File: src/rtl/path_walker.sv
// Hypercube path walker: loads a list of dimension indices plus a source node and
// emits one hop (dimension, resulting node, index, last flag) per accepted handshake.
module path_walker #(
  parameter int unsigned DIM      = 4,
  parameter int unsigned MAX_HOPS = 16,
  parameter int unsigned DW       = 2
) (
  input  logic                   clk,
  input  logic                   rst_n,
  input  logic                   load_valid,
  output logic                   load_ready,
  input  logic [DIM-1:0]         src_node,
  input  logic [4:0]             hop_cnt,
  input  logic [MAX_HOPS*DW-1:0] path_i,
  input  logic                   abort,
  output logic                   hop_valid,
  input  logic                   hop_ready,
  output logic [DW-1:0]          hop_dim,
  output logic [DIM-1:0]         hop_node,
  output logic [3:0]             hop_idx,
  output logic                   hop_last,
  output logic                   done,
  output logic [DIM-1:0]         final_node,
  output logic                   err
);

  localparam int unsigned CW = 5;
  localparam int unsigned IW = 4;

  typedef enum logic [1:0] {IDLE, WALK, DONE} state_t;

  state_t                 state;
  logic [MAX_HOPS*DW-1:0] path_r;
  logic [IW-1:0]          idx;
  logic [CW-1:0]          cnt;

  logic [IW-1:0]          nxt_idx;
  logic [DW-1:0]          nxt_dim;
  logic                   nxt_last;
  logic [DW-1:0]          first_dim;

  // One-hot flip mask; dimension indices >= DIM flip nothing.
  function automatic logic [DIM-1:0] flip_mask(input logic [DW-1:0] d);
    logic [DIM-1:0] m;
    m = '0;
    for (int i = 0; i < int'(DIM); i++) begin
      if (i == int'(d)) m[i] = 1'b1;
    end
    return m;
  endfunction

  function automatic logic [DW-1:0] entry(input logic [MAX_HOPS*DW-1:0] p,
                                          input logic [IW-1:0] k);
    return p[DW*int'(k) +: DW];
  endfunction

  // Lookahead for the hop presented after the current one is accepted.
  always_comb begin
    nxt_idx   = idx + IW'(1);
    nxt_dim   = entry(path_r, nxt_idx);
    nxt_last  = (CW'(nxt_idx) == (cnt - CW'(1)));
    first_dim = entry(path_i, IW'(0));
  end

  // hop_node doubles as the current node: it always holds the address after the
  // presented hop, which becomes the current node once that hop is accepted.
  always_ff @(posedge clk or negedge rst_n) begin
    if (!rst_n) begin
      state      <= IDLE;
      path_r     <= '0;
      idx        <= '0;
      cnt        <= '0;
      load_ready <= 1'b1;
      hop_valid  <= 1'b0;
      hop_dim    <= '0;
      hop_node   <= '0;
      hop_idx    <= '0;
      hop_last   <= 1'b0;
      done       <= 1'b0;
      err        <= 1'b0;
      final_node <= '0;
    end else begin
      done <= 1'b0;
      err  <= 1'b0;
      if (abort) begin
        state      <= IDLE;
        load_ready <= 1'b1;
        hop_valid  <= 1'b0;
      end else begin
        case (state)
          IDLE: begin
            if (load_valid) begin
              if (hop_cnt > CW'(MAX_HOPS)) begin
                err <= 1'b1;
              end else if (hop_cnt == '0) begin
                state      <= DONE;
                load_ready <= 1'b0;
                done       <= 1'b1;
                hop_node   <= src_node;
                final_node <= src_node;
              end else begin
                state      <= WALK;
                load_ready <= 1'b0;
                path_r     <= path_i;
                idx        <= '0;
                cnt        <= hop_cnt;
                hop_valid  <= 1'b1;
                hop_dim    <= first_dim;
                hop_node   <= src_node ^ flip_mask(first_dim);
                hop_idx    <= '0;
                hop_last   <= (hop_cnt == CW'(1));
              end
            end
          end
          WALK: begin
            if (hop_valid && hop_ready) begin
              if (hop_last) begin
                state      <= DONE;
                hop_valid  <= 1'b0;
                hop_last   <= 1'b0;
                done       <= 1'b1;
                final_node <= hop_node;
              end else begin
                idx      <= nxt_idx;
                hop_idx  <= nxt_idx;
                hop_dim  <= nxt_dim;
                hop_node <= hop_node ^ flip_mask(nxt_dim);
                hop_last <= nxt_last;
              end
            end
          end
          DONE: begin
            state      <= IDLE;
            load_ready <= 1'b1;
          end
          default: begin
            state      <= IDLE;
            load_ready <= 1'b1;
            hop_valid  <= 1'b0;
          end
        endcase
      end
    end
  end

endmodule

File: config.mk
export PLATFORM = asap7
export DESIGN_NAME = path_walker
export DESIGN_NICKNAME = d
export VERILOG_FILES = /design/src/rtl/path_walker.sv
export SDC_FILE = /design/constraint.sdc
export NUM_CORES = 1
export LEC_CHECK = 0
export BUFFER_PORTS_ARGS = -buffer_cell BUFx2_ASAP7_75t_R
export CELL_PAD_IN_SITES_DETAIL_PLACEMENT = 2
export CELL_PAD_IN_SITES_GLOBAL_PLACEMENT = 2
export CORE_MARGIN = 1
export CORE_UTILIZATION = 40
export CORNER = BC
export CTS_CLUSTER_DIAMETER = 50
export CTS_CLUSTER_SIZE = 10
export DETAILED_ROUTE_END_ITERATION = 16
export HOLD_SLACK_MARGIN = 6.0
export PLACE_DENSITY = 0.95
export SLEW_MARGIN = 25
export SYNTH_ARGS = -nofsm -noshare
export SYNTH_HDL_FRONTEND = slang
export SYNTH_SLANG_ARGS = --single-unit
File: constraint.sdc
# times in ps, capacitances in fF
create_clock -name clk -period 400 [get_ports clk]
set_input_delay 0 -clock clk [delete_from_list [all_inputs] [get_ports clk]]
set_output_delay 0 -clock clk [all_outputs]
set_load 2 [all_outputs]
; ---- After elaboration in Yosys (flattened, before gate mapping)
; Index checks and enable logic that the tools add are counted.
[classes]
add_sub_neg = 2
order_cmp = 1
n_eq_ne = 24
shift = 1
mux = 103
n_bitwise = 5
n_reduce_logical = 14
[ops]
columns = cell, count
row1 = $mux W1, 68
row2 = $mux W4, 15
row3 = $shiftx A32 B6 Y2, 1
row4 = $pmux W4 S2, 3
row5 = $mux W2, 11
row6 = $ne A2 B2 Y1 const B, 9
row7 = $reduce_and A6 Y1, 3
row8 = $ne A3 B3 Y1 const B, 5
row9 = $reduce_and A7 Y1, 2
row10 = $eq A2 B2 Y1 const A, 4
row11 = $pmux W2 S2, 2
row12 = $xor A4 B4 Y4, 2
row13 = $logic_not A2 Y1, 3
row14 = $pmux W1 S2, 3
row15 = $eq A4 B5 Y1, 1
row16 = $eq A5 B1 Y1 const B, 1
row17 = $gt A5 B5 Y1 const B, 1
row18 = $logic_not A5 Y1, 1
row19 = $reduce_and A5 Y1, 1
row20 = $sub A5 B1 Y5 const B, 1
row21 = $add A4 B1 Y4 const B, 1
row22 = $eq A1 B2 Y1 const A, 2
row23 = $reduce_and A4 Y1, 1
row24 = $not A1 Y1, 3
row25 = 6 further kinds, 6
[totals]
register_bits = 58
in_bits = 46
out_inout_bits = 19
wordCells = 162

; ---- Logic depth before layout (Yosys ltp)
; Gate-level depths: netlist (run 1).
[depth]
word_depth = 12
depth_mapped = 9
depth_no_buf = 7

; ---- Worst setup path before layout (run 1)
; No wires, ideal clock.
[synth_timing]
path_kind = register -> register
start = register idx[1]
end = register hop_node[3]
setup_ps = 14.7
t_arrival_ps = 217.7
required_ps = 385.3
slack_ps = 167.6
path_stages_with_launch = 9
path_buffers = 1
synth_period_minus_slack_ps = 232.4
cell_sequence = DFFASRHQNx1 BUFx6f OR3x2 XNOR2x2 OR4x1 AND4x2 AND2x2 AO31x2 AO211x2
[synth_via]
elab_chain_len = 12
[synth_rtl]
columns = item, line
row1 = from (decl), 34  ; logic [IW-1:0] idx;
row2 = from (signal assigned), 124  ; idx <= nxt_idx;
row3 = $add A4 B1 Y4, 59  ; nxt_idx = idx + IW'(1);
row4 = $shiftx A32 B6 Y2, 54  ; return p[DW*int'(k) +: DW];
row5 = $eq A1 B2 Y1, 47  ; if (i == int'(d)) m[i] = 1'b1;
row6 = $mux W1, 47
row7 = $mux W1, 117  ; if (hop_last) begin
row8 = $mux W1, 116  ; if (hop_valid && hop_ready) begin
row9 = $mux W1, 90  ; case (state)
row10 = $mux W1, 85  ; if (abort) begin
row11 = $xor A4 B4 Y4, 127  ; hop_node <= hop_node ^ flip_mask(nxt_dim);
row12 = $mux W4, 117
row13 = $mux W4, 116
row14 = $pmux W4 S2, 90
row15 = to (signal assigned), 99  ; hop_node <= src_node;
row16 = to (signal assigned), 109  ; hop_node <= src_node ^ flip_mask(first_dim);
row17 = to (signal assigned), 127
row18 = to (decl), 19  ; output logic [DIM-1:0] hop_node,
; No other way between the ends. The select of a mux whose other input is x is not followed.
; A chain may end at the register's enable or synchronous reset.

; ---- Final worst setup path (run 1)
[layout_timing]
start = register idx[0]
end = register hop_node[2]
[layout_via]
elab_chain_len = 12
[layout_rtl]
columns = item, line
row1 = $add A4 B1 Y4, 59
row2 = $shiftx A32 B6 Y2, 54
row3 = $eq A2 B2 Y1, 47
row4 = $mux W1, 47
row5 = $mux W1, 117
row6 = $mux W1, 116
row7 = $mux W1, 90
row8 = $mux W1, 85
row9 = $xor A4 B4 Y4, 127
row10 = $mux W4, 117
row11 = $mux W4, 116
row12 = $pmux W4 S2, 90
; No other way between the ends. The select of a mux whose other input is x is not followed.

==> results of run 1 <==
[worst max-delay path, delay by kind of cell, from the launching register on]
family | cells | cell delay [ps]
DFF | 1 | 85
buffers and inverters | 1 | 12
and+or+nand+nor | 5 | 156
xor gates and xnor gates | 1 | 31
[how the worst min path moves through the flow]
| stage | slack [ps] | end |
|---|---|---|
| 2_1_floorplan | -26 | load_ready |
| 3_3_place_gp | 15 | path_r[4] |
| 3_5_place_dp | 15 | path_r[29] |
| 4_1_cts | -19 | final_node[3] |
| 5_1_grt | 6 | cnt[2] |
| 6_report | 3 | path_r[2] |
[metrics by stage]
stage          cells  util [%]
5_1_grt          709      58.5
6_report         709      58.5
3_3_place_gp     548      48.1
2_1_floorplan    419         -
4_1_cts          678      56.6
3_5_place_dp     548      48.1
[cell type report]
| class | instances | area (sq um) | area share (%) |
|---|---|---|---|
| clock inverter | 5 | 0.437 | 0.629 |
| timing repair buffer | 211 | 15.4 | 22.2 |
| sequential | 58 | 22.0 | 31.6 |
| clock buffer | 11 | 1.33 | 1.91 |
| inverter | 52 | 2.30 | 3.31 |
| multi-input combinational | 234 | 23.2 | 33.4 |
| tap | 80 | 2.33 | 3.35 |
| tie | 58 | 2.54 | 3.65 |
[state kept, by name, indices dropped and copies added (netlist names), 2 cells and up]
signal      cells
idx             4
cnt             5
path_r         32
state           2
final_node      4
hop_dim         2
hop_node        4
[cell usage in the layout, fill, tap and decap left out, types with 2 or more instances in the layout]
cell	count
AND5x1	5
INVx1	50
AO21x1	49
XNOR2x2	4
BUFx2	209
AND3x1	19
INVx2	2
INVx4	3
OR3x1	8
OA211x2	15
NOR2x1	26
AND2x2	26
BUFx4	9
OAI21x1	3
AO32x1	2
AOI21x1	5
TIEHIx1	58
AO22x1	2
BUFx3	2
OR2x2	5
OR3x2	3
OR4x1	6
NAND2x1	24
DFFASRHQNx1	58
XOR2x2	5
OA21x2	15
[routing by layer]
metal	GRT usage, %	part of all wire [%]
M7	0	0
M6	0	0.089
M5	4.23	3.4
M4	2.62	11
M3	29.9	53
M2	29.4	32
[power by group]
| group | switching (mW) | total [mW] | internal (mW) |
|---|---|---|---|
| clock network | 0.105 | 0.195 | 0.0895 |
| registers | 0.0888 | 0.388 | 0.299 |
| logic | 0.247 | 0.505 | 0.257 |
| total | 0.442 | 1.09 | 0.646 |
[what timing repair did]
action	CTS	global route
setup endpoints to repair	0	0
resized for setup	0	0
hold endpoints to repair	107	53
setup buffers	0	0
hold buffers	114	31
[cell families after synthesis]
group / after synthesis
XOR/XNOR: 10
AND/OR/NAND/NOR: 127
flip-flops: 58
AO/OA/AOI/OAI: 97
other: 1
buffers and inverters: 69
==> reports/metrics.yaml, run 1 <==
critPathLaunchType: "flip-flop"
synth-compound-area-share_pct: 20.5
outcome: "finished clean"
grtUsageTotal_pct: 13.6
fin_nets: 670
numCtsBuffers: 9
maxCapViolCount: 0
fin_ws_ps: 92.7
area_delta_synth_final_pct: 42.1
synth_top_cells_by_area: "DFFASRHQNx1, AO21x1, AND2x2"
dieArea_sq_um: 171
cts_root_buffer: "BUFx4"
reg2reg_setup_slack_ps: 93
r2r_cells: 7
synth_cells: 362
fin_crit_sh_pct: 76.8
rsz0062_at_grt: "false"
vias: 5116
synthXorXnorAreaFrac_pct: 3.31
routed_wl_mm: 2.24
clk_latency_ps: 49
io_buffers: 64
synth_seq_cells: 58
cts_num_sinks: 58
async_flop_share_pct: 100
post-dp-hpwl_um: 866
cts_tree: "built"
worstPathRequired_ps: 434
crit_path_max_incr_delay_ps: 85
timing_worst_setup_path_type: "flip-flop to flip-flop"
relSlewSlack_pct: 29.4
synth_top_cell_area_share_pct: 44.9
cp-end-kind: "flip-flop"
route.detailed.wl_per_inst_um: 3.16
leakage_nw: 35.7
grt_pass1_vias: 4525
synth_most_common_cell: "DFFASRHQNx1"
finalPower_mw: 1.09
synth_area_leader_cell: "DFFASRHQNx1"
clk_pin_slew_worst_paths_ps: 20
drive_gt1_share_pct: 49.0
crit_path_frequent_cell: "OR3x2"
drc: 0
drt_iter0_markers: 93
fin_hold_ws_ps: 2.62
fillCellCount: 929
hold_class: "input pin to async pin"
num_io_pins: 65
rows: 40
synth_comb_area_leader: "simple AND/OR/NAND/NOR gates"
htree_num_levels: 3
skew_ps: 4.14
synth-simple-area-share_pct: 23.7
crit_path_end: "hop_node[2]"
place_area_sq_um: 57.2
drv_slew: 0
ant_nets: 0
drt_pass1_iterations: 4
wl_m3_mm: 1.19
min_period_ps: 307
worstPathArrival_ps: 342
diodes: 0
reg2reg_to: "hop_node[2]"
die-width_um: 13.1
fmax_ghz: 3.25
via_per_inst: 7.22
cts_buffer_depth: 2
synth_area_sq_um: 49.0
worstReg2RegStart: "idx[0]"
cp_max_fo: 17
synth_cell_types: 38
ir_worst_vdd_v: 0.00592
crit_chain: "OR3x2 > XNOR2x1 > OR5x1 > AND4x2 > INVx2 > AND5x1 > OR3x2"
setup_violations: 0
hold_viol: 0
totalNegativeSetupSlack_ps: 0
tightest_slew_ps: 226
netlist_top_cells_count: "DFFASRHQNx1, INVx1, AO21x1"
cp-startpoint: "idx[0]"
powerDensity_nw_per_um2: 15600
ys_seq_area_share_pct: 44.9
grt_pass1_wl_mm: 2.76
grt_max_degree: 59
gp_congestion: 0.573
crit_path_top_delay_cell: "DFFASRHQNx1"
start_util_pct: 41.2
ys.flop_type: "DFFASRHQNx1"
design.core.area_sq_um: 119
syn_avg_cell_area_sq_um: 0.135
synthAdderAreaFrac_pct: 0
final_cell_area_sq_um: 69.6
die_height_um: 13.1
grt_remaining_overflow: 0
m2Wirelength_um: 719
wl_m4_um: 251
ys.warnings.count: 1
pre_cts_ws_ps: 121
Power figures use the tool's default switching activity.
==> run 2: changes to the inputs <==
--- a/config.mk
+++ b/config.mk
@@ -5,17 +5,18 @@
 export SDC_FILE = /design/constraint.sdc
 export NUM_CORES = 1
 export LEC_CHECK = 0
+export ABC_AREA = 1
 export BUFFER_PORTS_ARGS = -buffer_cell BUFx2_ASAP7_75t_R
 export CELL_PAD_IN_SITES_DETAIL_PLACEMENT = 2
 export CELL_PAD_IN_SITES_GLOBAL_PLACEMENT = 2
 export CORE_MARGIN = 1
-export CORE_UTILIZATION = 40
+export CORE_UTILIZATION = 38
 export CORNER = BC
 export CTS_CLUSTER_DIAMETER = 50
 export CTS_CLUSTER_SIZE = 10
 export DETAILED_ROUTE_END_ITERATION = 16
 export HOLD_SLACK_MARGIN = 6.0
-export PLACE_DENSITY = 0.95
+export PLACE_DENSITY = 0.93
 export SLEW_MARGIN = 25
 export SYNTH_ARGS = -nofsm -noshare
 export SYNTH_HDL_FRONTEND = slang
==> constraint.sdc (replaced) <==
# times in ps, capacitances in fF
create_clock -name clk -period 310 [get_ports clk]
set_input_delay 0 -clock clk [delete_from_list [all_inputs] [get_ports clk]]
set_output_delay 0 -clock clk [all_outputs]
set_load 2 [all_outputs]
==> run 2 against run 1 <==
Final cell count grew 16%. Combinational power grew 11%. Worst setup slack lost 76 ps. Critical path depth grew 3. Clock skew shrank 0.94 ps. Maximum frequency grew 4.7%. Largest power group unchanged. Highest routed layer is now M5.
==> reports/metrics.yaml, run 2 <==
setup_violations: 0  # unchanged
synth_seq_cells: 58  # unchanged
skew_ps: 3.20  # was 4.14 ps
top_regs: "path_r (32), cnt (5)"  # unchanged
route.detailed.wl_per_inst_um: 2.37  # was 3.16 um
drive_gt1_share_pct: 34.8  # was 49.0%
drt_iter0_markers: 49  # was 93
cts_tree: "built"  # unchanged
grt_pass1_wl_mm: 3.10  # was 2.76 mm
min_period_ps: 294  # was 307 ps
cts_buffer_depth: 2  # unchanged
cp_max_fo: 28  # was 17
numCtsBuffers: 9  # unchanged
netlist_top_cells_count: "NOR2x1, INVx1, DFFASRHQNx1"  # was DFFASRHQNx1, INVx1, AO21x1
synth_area_sq_um: 60.5  # was 49.0 sq um
synth_area_leader_cell: "DFFASRHQNx1"  # unchanged
crit_path_frequent_cell: "AOI21x1"  # was OR3x2
critPathLaunchType: "flip-flop"  # unchanged
diodes: 0  # unchanged
start_util_pct: 38.7  # was 41.2%
cts_setup_buffers: 0  # unchanged
ant_nets: 0  # unchanged
cts_resized: 0  # unchanged
area_delta_synth_final_pct: 34.1  # was 42.1%
routed_wl_mm: 1.96  # was 2.24 mm
synth_cell_types: 30  # was 38
cts_hold_buf: 137  # was 114
rows: 46  # was 40
wl_m3_mm: 1.09  # was 1.19 mm
r2r_cells: 10  # was 7
drv_slew: 0  # unchanged
synth_cells: 476  # was 362
totalNegativeSetupSlack_ps: 0  # unchanged
num_io_pins: 65  # unchanged
final_cell_area_sq_um: 81.2  # was 69.6 sq um
rsz0062_at_grt: "false"  # unchanged
synth_top_cells_by_area: "DFFASRHQNx1, NOR2x1, NAND2x1"  # was DFFASRHQNx1, AO21x1, AND2x2
cts_num_sinks: 58  # unchanged
timing_worst_setup_path_type: "flip-flop to flip-flop"  # unchanged
largest_register_ffs: 32  # unchanged
synth_most_common_cell: "NOR2x1"  # was DFFASRHQNx1
grt_remaining_overflow: 0  # unchanged
maxCapViolCount: 0  # unchanged
hold_depth: 6
leakage_nw: 41.5  # was 35.7 nW
post-dp-hpwl_mm: 1.13  # was 866 um
ir_worst_vdd_v: 0.00286  # was 0.00592 V
fmax_ghz: 3.41  # was 3.25 GHz
crit_buf_inv: 1  # unchanged
seq_area_sq_um: 22.0  # unchanged
ys.flop_type: "DFFASRHQNx1"  # unchanged
cp-end-kind: "flip-flop"  # unchanged
cts_root_buffer: "BUFx4"  # unchanged
crit_family: "simple AND/OR/NAND/NOR gates"  # unchanged
io_buffers: 64  # unchanged
fin_ws_ps: 16.4  # was 92.7 ps
clk_pin_slew_worst_paths_ps: 17  # was 20 ps
finalPower_mw: 1.27  # was 1.09 mW
vias: 5302  # was 5116
syn_avg_cell_area_sq_um: 0.127  # was 0.135 sq um
layout_common_cells: "BUFx2, NOR2x1, INVx1"  # was BUFx2, DFFASRHQNx1, TIEHIx1
grt_max_degree: 59  # unchanged
fin_crit_sh_pct: 94.7  # was 76.8%
die-width_um: 14.6  # was 13.1 um
m2Wirelength_um: 698  # was 719 um
crit_chain: "BUFx6f > NAND2x2 > NOR2x1 > NOR2x1 > AOI21x1 > OAI21x1 > NAND2x2 > NAND2x1 > AOI21x1 > AOI21x1"  # was OR3x2 > XNOR2x1 > OR5x1 > AND4x2 > INVx2 > AND5x1 > OR3x2
crit_path_top_delay_cell: "DFFASRHQNx1"  # unchanged
top_register: "path_r"  # unchanged
hold_class: "input pin to flip-flop"  # was input pin to async pin
layout_commonest_cell: "BUFx2"  # unchanged
dieArea_sq_um: 214  # was 171 sq um
fin_hold_ws_ps: 8.95  # was 2.62 ps
hold_viol: 0  # unchanged
crit_path_max_incr_delay_ps: 60  # was 85 ps
ys.warnings.count: 1  # unchanged
place_area_sq_um: 68.7  # was 57.2 sq um
drc: 0  # unchanged
multi_input_area_sq_um: 33.3  # was 23.2 sq um
fillCellCount: 1149  # was 929
worstPathRequired_ps: 343  # was 434 ps
pre_cts_ws_ps: 39.3  # was 121 ps
htree_num_levels: 3  # unchanged
clk_latency_ps: 47  # was 49 ps
worstPathArrival_ps: 327  # was 342 ps
relSlewSlack_pct: 34.4  # was 29.4%
grt_pass1_vias: 5582  # was 4525
via_per_inst: 6.43  # was 7.22
synth_top_cell_area_share_pct: 36.3  # was 44.9%
outcome: "finished clean"  # unchanged
grtUsageTotal_pct: 11.7  # was 13.6%
die_height_um: 14.6  # was 13.1 um
ys_seq_area_share_pct: 36.3  # was 44.9%
wl_m4_um: 111  # was 251 um
design.core.area_sq_um: 156  # was 119 sq um
tightest_slew_ps: 210  # was 226 ps
gp_congestion: 0.575  # was 0.573
powerDensity_nw_per_um2: 15700  # was 15600 nW/um^2
cp.depth: 10  # was 7
drt_pass1_iterations: 4  # unchanged
fin_nets: 773  # was 670
async_flop_share_pct: 100  # unchanged
## run 2: final cells by class
type | instances | area share (%)
well taps | 92 | 3.31
flip-flops and latches | 58 | 27.1
clock buffers | 15 | 2.86
clock inverters | 1 | 0.0898
tie cells | 58 | 3.13
repair buffers | 209 | 19.0
inverters | 65 | 3.54
multi-input cells | 326 | 41.0
## run 2: power by group
group	internal (mW)	switching (mW)
logic	0.230	0.332
registers	0.330	0.0676
clock network	0.200	0.113
## run 2: final timing paths
path	endpoint	slack, ps	from
max	hop_node[2]	16	idx[0]
min reg2reg	load_ready	42	load_ready
max in group asynchronous	final_node[1]	235	rst_n
max reg2reg	hop_node[2]	16	idx[0]
min	state[1]	9	abort
min in group asynchronous	err	11	rst_n
## run 2: worst reg2reg max path, stage delays in order (launching register included)
cell         delay, ps
DFFASRHQNx1         60
BUFx6f              27
NAND2x2             83
NOR2x1              21
NOR2x1              12
AOI21x1              9
OAI21x1             16
NAND2x2             15
NAND2x1             17
AOI21x1             10
AOI21x1             11
## run 2: kinds of logic after synthesis
kind of cell	share of synthesized area, %
AO/OA/AOI/OAI	22.4
buffers and inverters	8.55
other	0.0723
AND/OR/NAND/NOR	29.8
XOR/XNOR	2.92
flip-flops	36.3
## run 2: stage by stage
step / utilization, % / cells
floorplan: - / 533
global placement: 44.0 / 670
detailed placement: 44.0 / 670
CTS: 51.9 / 823
global route: 51.9 / 824
finish: 51.9 / 824
## run 2: routing by layer
metal	vias to the layer above	part of all wire [%]	global-route usage (%)
M1	1980	-	-
M2	2999	36	23.6
M3	269	55	27.2
M4	54	5.7	2.12
M5	0	3.0	3.32
M6	0	0	0
M7	-	0	0
==> run 3: changes to the inputs <==
--- a/config.mk
+++ b/config.mk
@@ -6,7 +6,8 @@
 export NUM_CORES = 1
 export LEC_CHECK = 0
 export ABC_AREA = 1
-export BUFFER_PORTS_ARGS = -buffer_cell BUFx2_ASAP7_75t_R
+export ABC_CLOCK_PERIOD_IN_PS = 310
+export BUFFER_PORTS_ARGS = -buffer_cell BUFx3_ASAP7_75t_R
 export CELL_PAD_IN_SITES_DETAIL_PLACEMENT = 2
 export CELL_PAD_IN_SITES_GLOBAL_PLACEMENT = 2
 export CORE_MARGIN = 1
==> run 3 against run 2 <==
Final cell count fell by 0.12%. Die area did not move. First-iteration DRC count rose by 100%. Global-route usage fell by 0.41 points. Clock power fell by 35%. Total power fell by 7.4%. Hold slack got worse by 1.4 ps. Non-clock buffer count rose by 2. Sequential power barely moved. Sequential cell count did not move. Critical path type unchanged. Critical endpoint is now hop_node[3]. Largest cell class unchanged. Highest routed layer unchanged.
==> reports/metrics.yaml, run 3 (synthesis gave the netlist of run 2 again) <==
place_area_sq_um: 69.6  # was 68.7 sq um
placed_cells: 669  # was 670
num_io_pins: 65  # unchanged
fillCellCount: 1134  # was 1149
cp-end-kind: "flip-flop"  # unchanged
finalPower_mw: 1.18  # was 1.27 mW
cts_root_buffer: "BUFx4"  # unchanged
top_register: "path_r"  # unchanged
drive_gt1_share_pct: 34.7  # was 34.8%
drt_iter0_markers: 98  # was 49
cts_num_sinks: 58  # unchanged
totalNegativeSetupSlack_ps: 0  # unchanged
vias: 5264  # was 5302
grtUsageTotal_pct: 11.3  # was 11.7%
post-dp-hpwl_mm: 1.15  # was 1.13 mm
via_per_inst: 6.40  # was 6.43
ir_worst_vdd_v: 0.00344  # was 0.00286 V
drv_slew: 0  # unchanged
layout_commonest_cell: "BUFx2"  # unchanged
drc: 0  # unchanged
min_from: "hop_cnt[3]"  # was abort
htree_num_levels: 3  # unchanged
fmax_ghz: 3.49  # was 3.41 GHz
tightest_slew_ps: 221  # was 210 ps
crit_family: "simple AND/OR/NAND/NOR gates"  # unchanged
rows: 46  # unchanged
routed_wl_mm: 1.91  # was 1.96 mm
cp_max_fo: 28  # unchanged
diodes: 0  # unchanged
crit_chain: "BUFx3 > NAND2x2 > NOR2x1 > NOR2x1 > AOI21x1 > OAI21x1 > NAND2x2 > NAND2x1 > AOI21x1 > AOI21x1"  # was BUFx6f > NAND2x2 > NOR2x1 > NOR2x1 > AOI21x1 > OAI21x1 > NAND2x2 > NAND2x1 > AOI21x1 > AOI21x1
maxCapViolCount: 0  # unchanged
multi_input_area_sq_um: 33.3  # unchanged
cts_resized: 0  # unchanged
cts_tree: "built"  # unchanged
groute.layer.m3.usage_pct: 25.9  # was 27.2%
grt_remaining_overflow: 0  # unchanged
outcome: "finished clean"  # unchanged
clk_latency_ps: 45  # was 47 ps
timing_worst_setup_path_type: "flip-flop to flip-flop"  # unchanged
area_delta_synth_final_pct: 34.4  # was 34.1%
rsz0062_at_grt: "false"  # unchanged
start_util_pct: 38.7  # unchanged
clk_pin_slew_worst_paths_ps: 14  # was 17 ps
worstPathArrival_ps: 318  # was 327 ps
gp_congestion: 0.567  # was 0.575
largest_register_ffs: 32  # unchanged
worstPathRequired_ps: 342  # was 343 ps
top_usage_layer: "M3"  # unchanged
drt_pass1_iterations: 3  # was 4
cts_buffer_depth: 2  # unchanged
m2_usage_pct: 23.1  # was 23.6%
worstReg2RegStart: "idx[1]"  # was idx[0]
crit_path_frequent_cell: "AOI21x1"  # unchanged
die-width_um: 14.6  # unchanged
design.core.area_sq_um: 156  # unchanged
top_regs: "path_r (32), cnt (5)"  # unchanged
crit_path_max_incr_delay_ps: 54  # was 60 ps
grt_pass1_vias: 5464  # was 5582
fin_cells: 823  # was 824
fin_nets: 775  # was 773
seq_area_sq_um: 22.0  # unchanged
final_cell_area_sq_um: 81.3  # was 81.2 sq um
use_m4_pct: 2.44  # was 2.12%
grt_max_degree: 58  # was 59
utilization_pct: 52.0  # was 51.9%
crit_buf_inv: 1  # unchanged
ant_nets: 0  # unchanged
hold_viol: 0  # unchanged
critPathLaunchType: "flip-flop"  # unchanged
min_period_ps: 286  # was 294 ps
grt_pass1_wl_mm: 3.00  # was 3.10 mm
crit_path_top_delay_cell: "NAND2x2"  # was DFFASRHQNx1
die_height_um: 14.6  # unchanged
relSlewSlack_pct: 30.8  # was 34.4%
dieArea_sq_um: 214  # unchanged
skew_ps: 2.65  # was 3.20 ps
setup_violations: 0  # unchanged
route.detailed.wl_per_inst_um: 2.32  # was 2.37 um
powerDensity_nw_per_um2: 14500  # was 15700 nW/um^2
io_buffers: 64  # unchanged
cp-startpoint: "idx[1]"  # was idx[0]
fin_crit_sh_pct: 92.4  # was 94.7%
layout_common_cells: "BUFx2, BUFx3, NOR2x1"  # was BUFx2, NOR2x1, INVx1
cts_setup_buffers: 0  # unchanged
leakage_nw: 42.1  # was 41.5 nW
hold_class: "input pin to flip-flop"  # unchanged
numCtsBuffers: 9  # unchanged
==> run 3: metrics by stage <==
step           hold slack [ps]  worst slack (ps)
4_1_cts                 -0.561              33.6
3_5_place_dp              12.6              37.8
2_1_floorplan            -25.8              95.6
6_report                  7.58              23.7
3_3_place_gp              12.3              45.8
5_1_grt                   7.39              15.3
==> run 3: where the power goes <==
group          switching [mW]  total [mW]  internal [mW]  leakage [nW]
Sequential             0.0676       0.398          0.331          6.55
Clock                  0.0990       0.205          0.106          1.08
Combinational           0.331       0.576          0.245          34.5
==> run 3: area by class of cell <==
cell class                 count  area share [%]
clock buffer                  13            1.74
sequential                    58            27.0
tap                           92            3.30
tie                           58            3.12
inverter                      65            3.53
multi-input combinational    326            41.0
timing repair buffer         211            20.3
==> run 3: metal layers <==
metal,vias to the layer above,share of wire [%],wire length [um]
M7,-,0,0
M1,1981,-,-
M6,0,0,0
M5,0,2.7,52
M4,46,5.2,100
M3,217,56,1060
M2,3020,36,691
==> run 3: worst paths after layout <==
kind,to,slack (ps),depth (start not counted)
min in group asynchronous,load_ready,13,7
max in group asynchronous,path_r[24],199,7
hold / removal,cnt[3],8,5
setup reg to reg,hop_node[3],24,10
hold reg to reg,load_ready,42,1
setup / recovery,hop_node[3],24,10
==> run 3: repair_timing <==
action | CTS | global route
hold buffers | 137 | 4
endpoints found under the hold margin | 112 | 4
setup endpoints to repair | 0 | 0
==> run 3: worst register-to-register path: cells and delay by family, from the launching register on <==
| kind | cells | stage delay [ps] |
|---|---|---|
| buf+inv | 1 | 46 |
| compound gates | 4 | 45 |
| simple gates | 5 | 132 |
| flops | 1 | 50 |
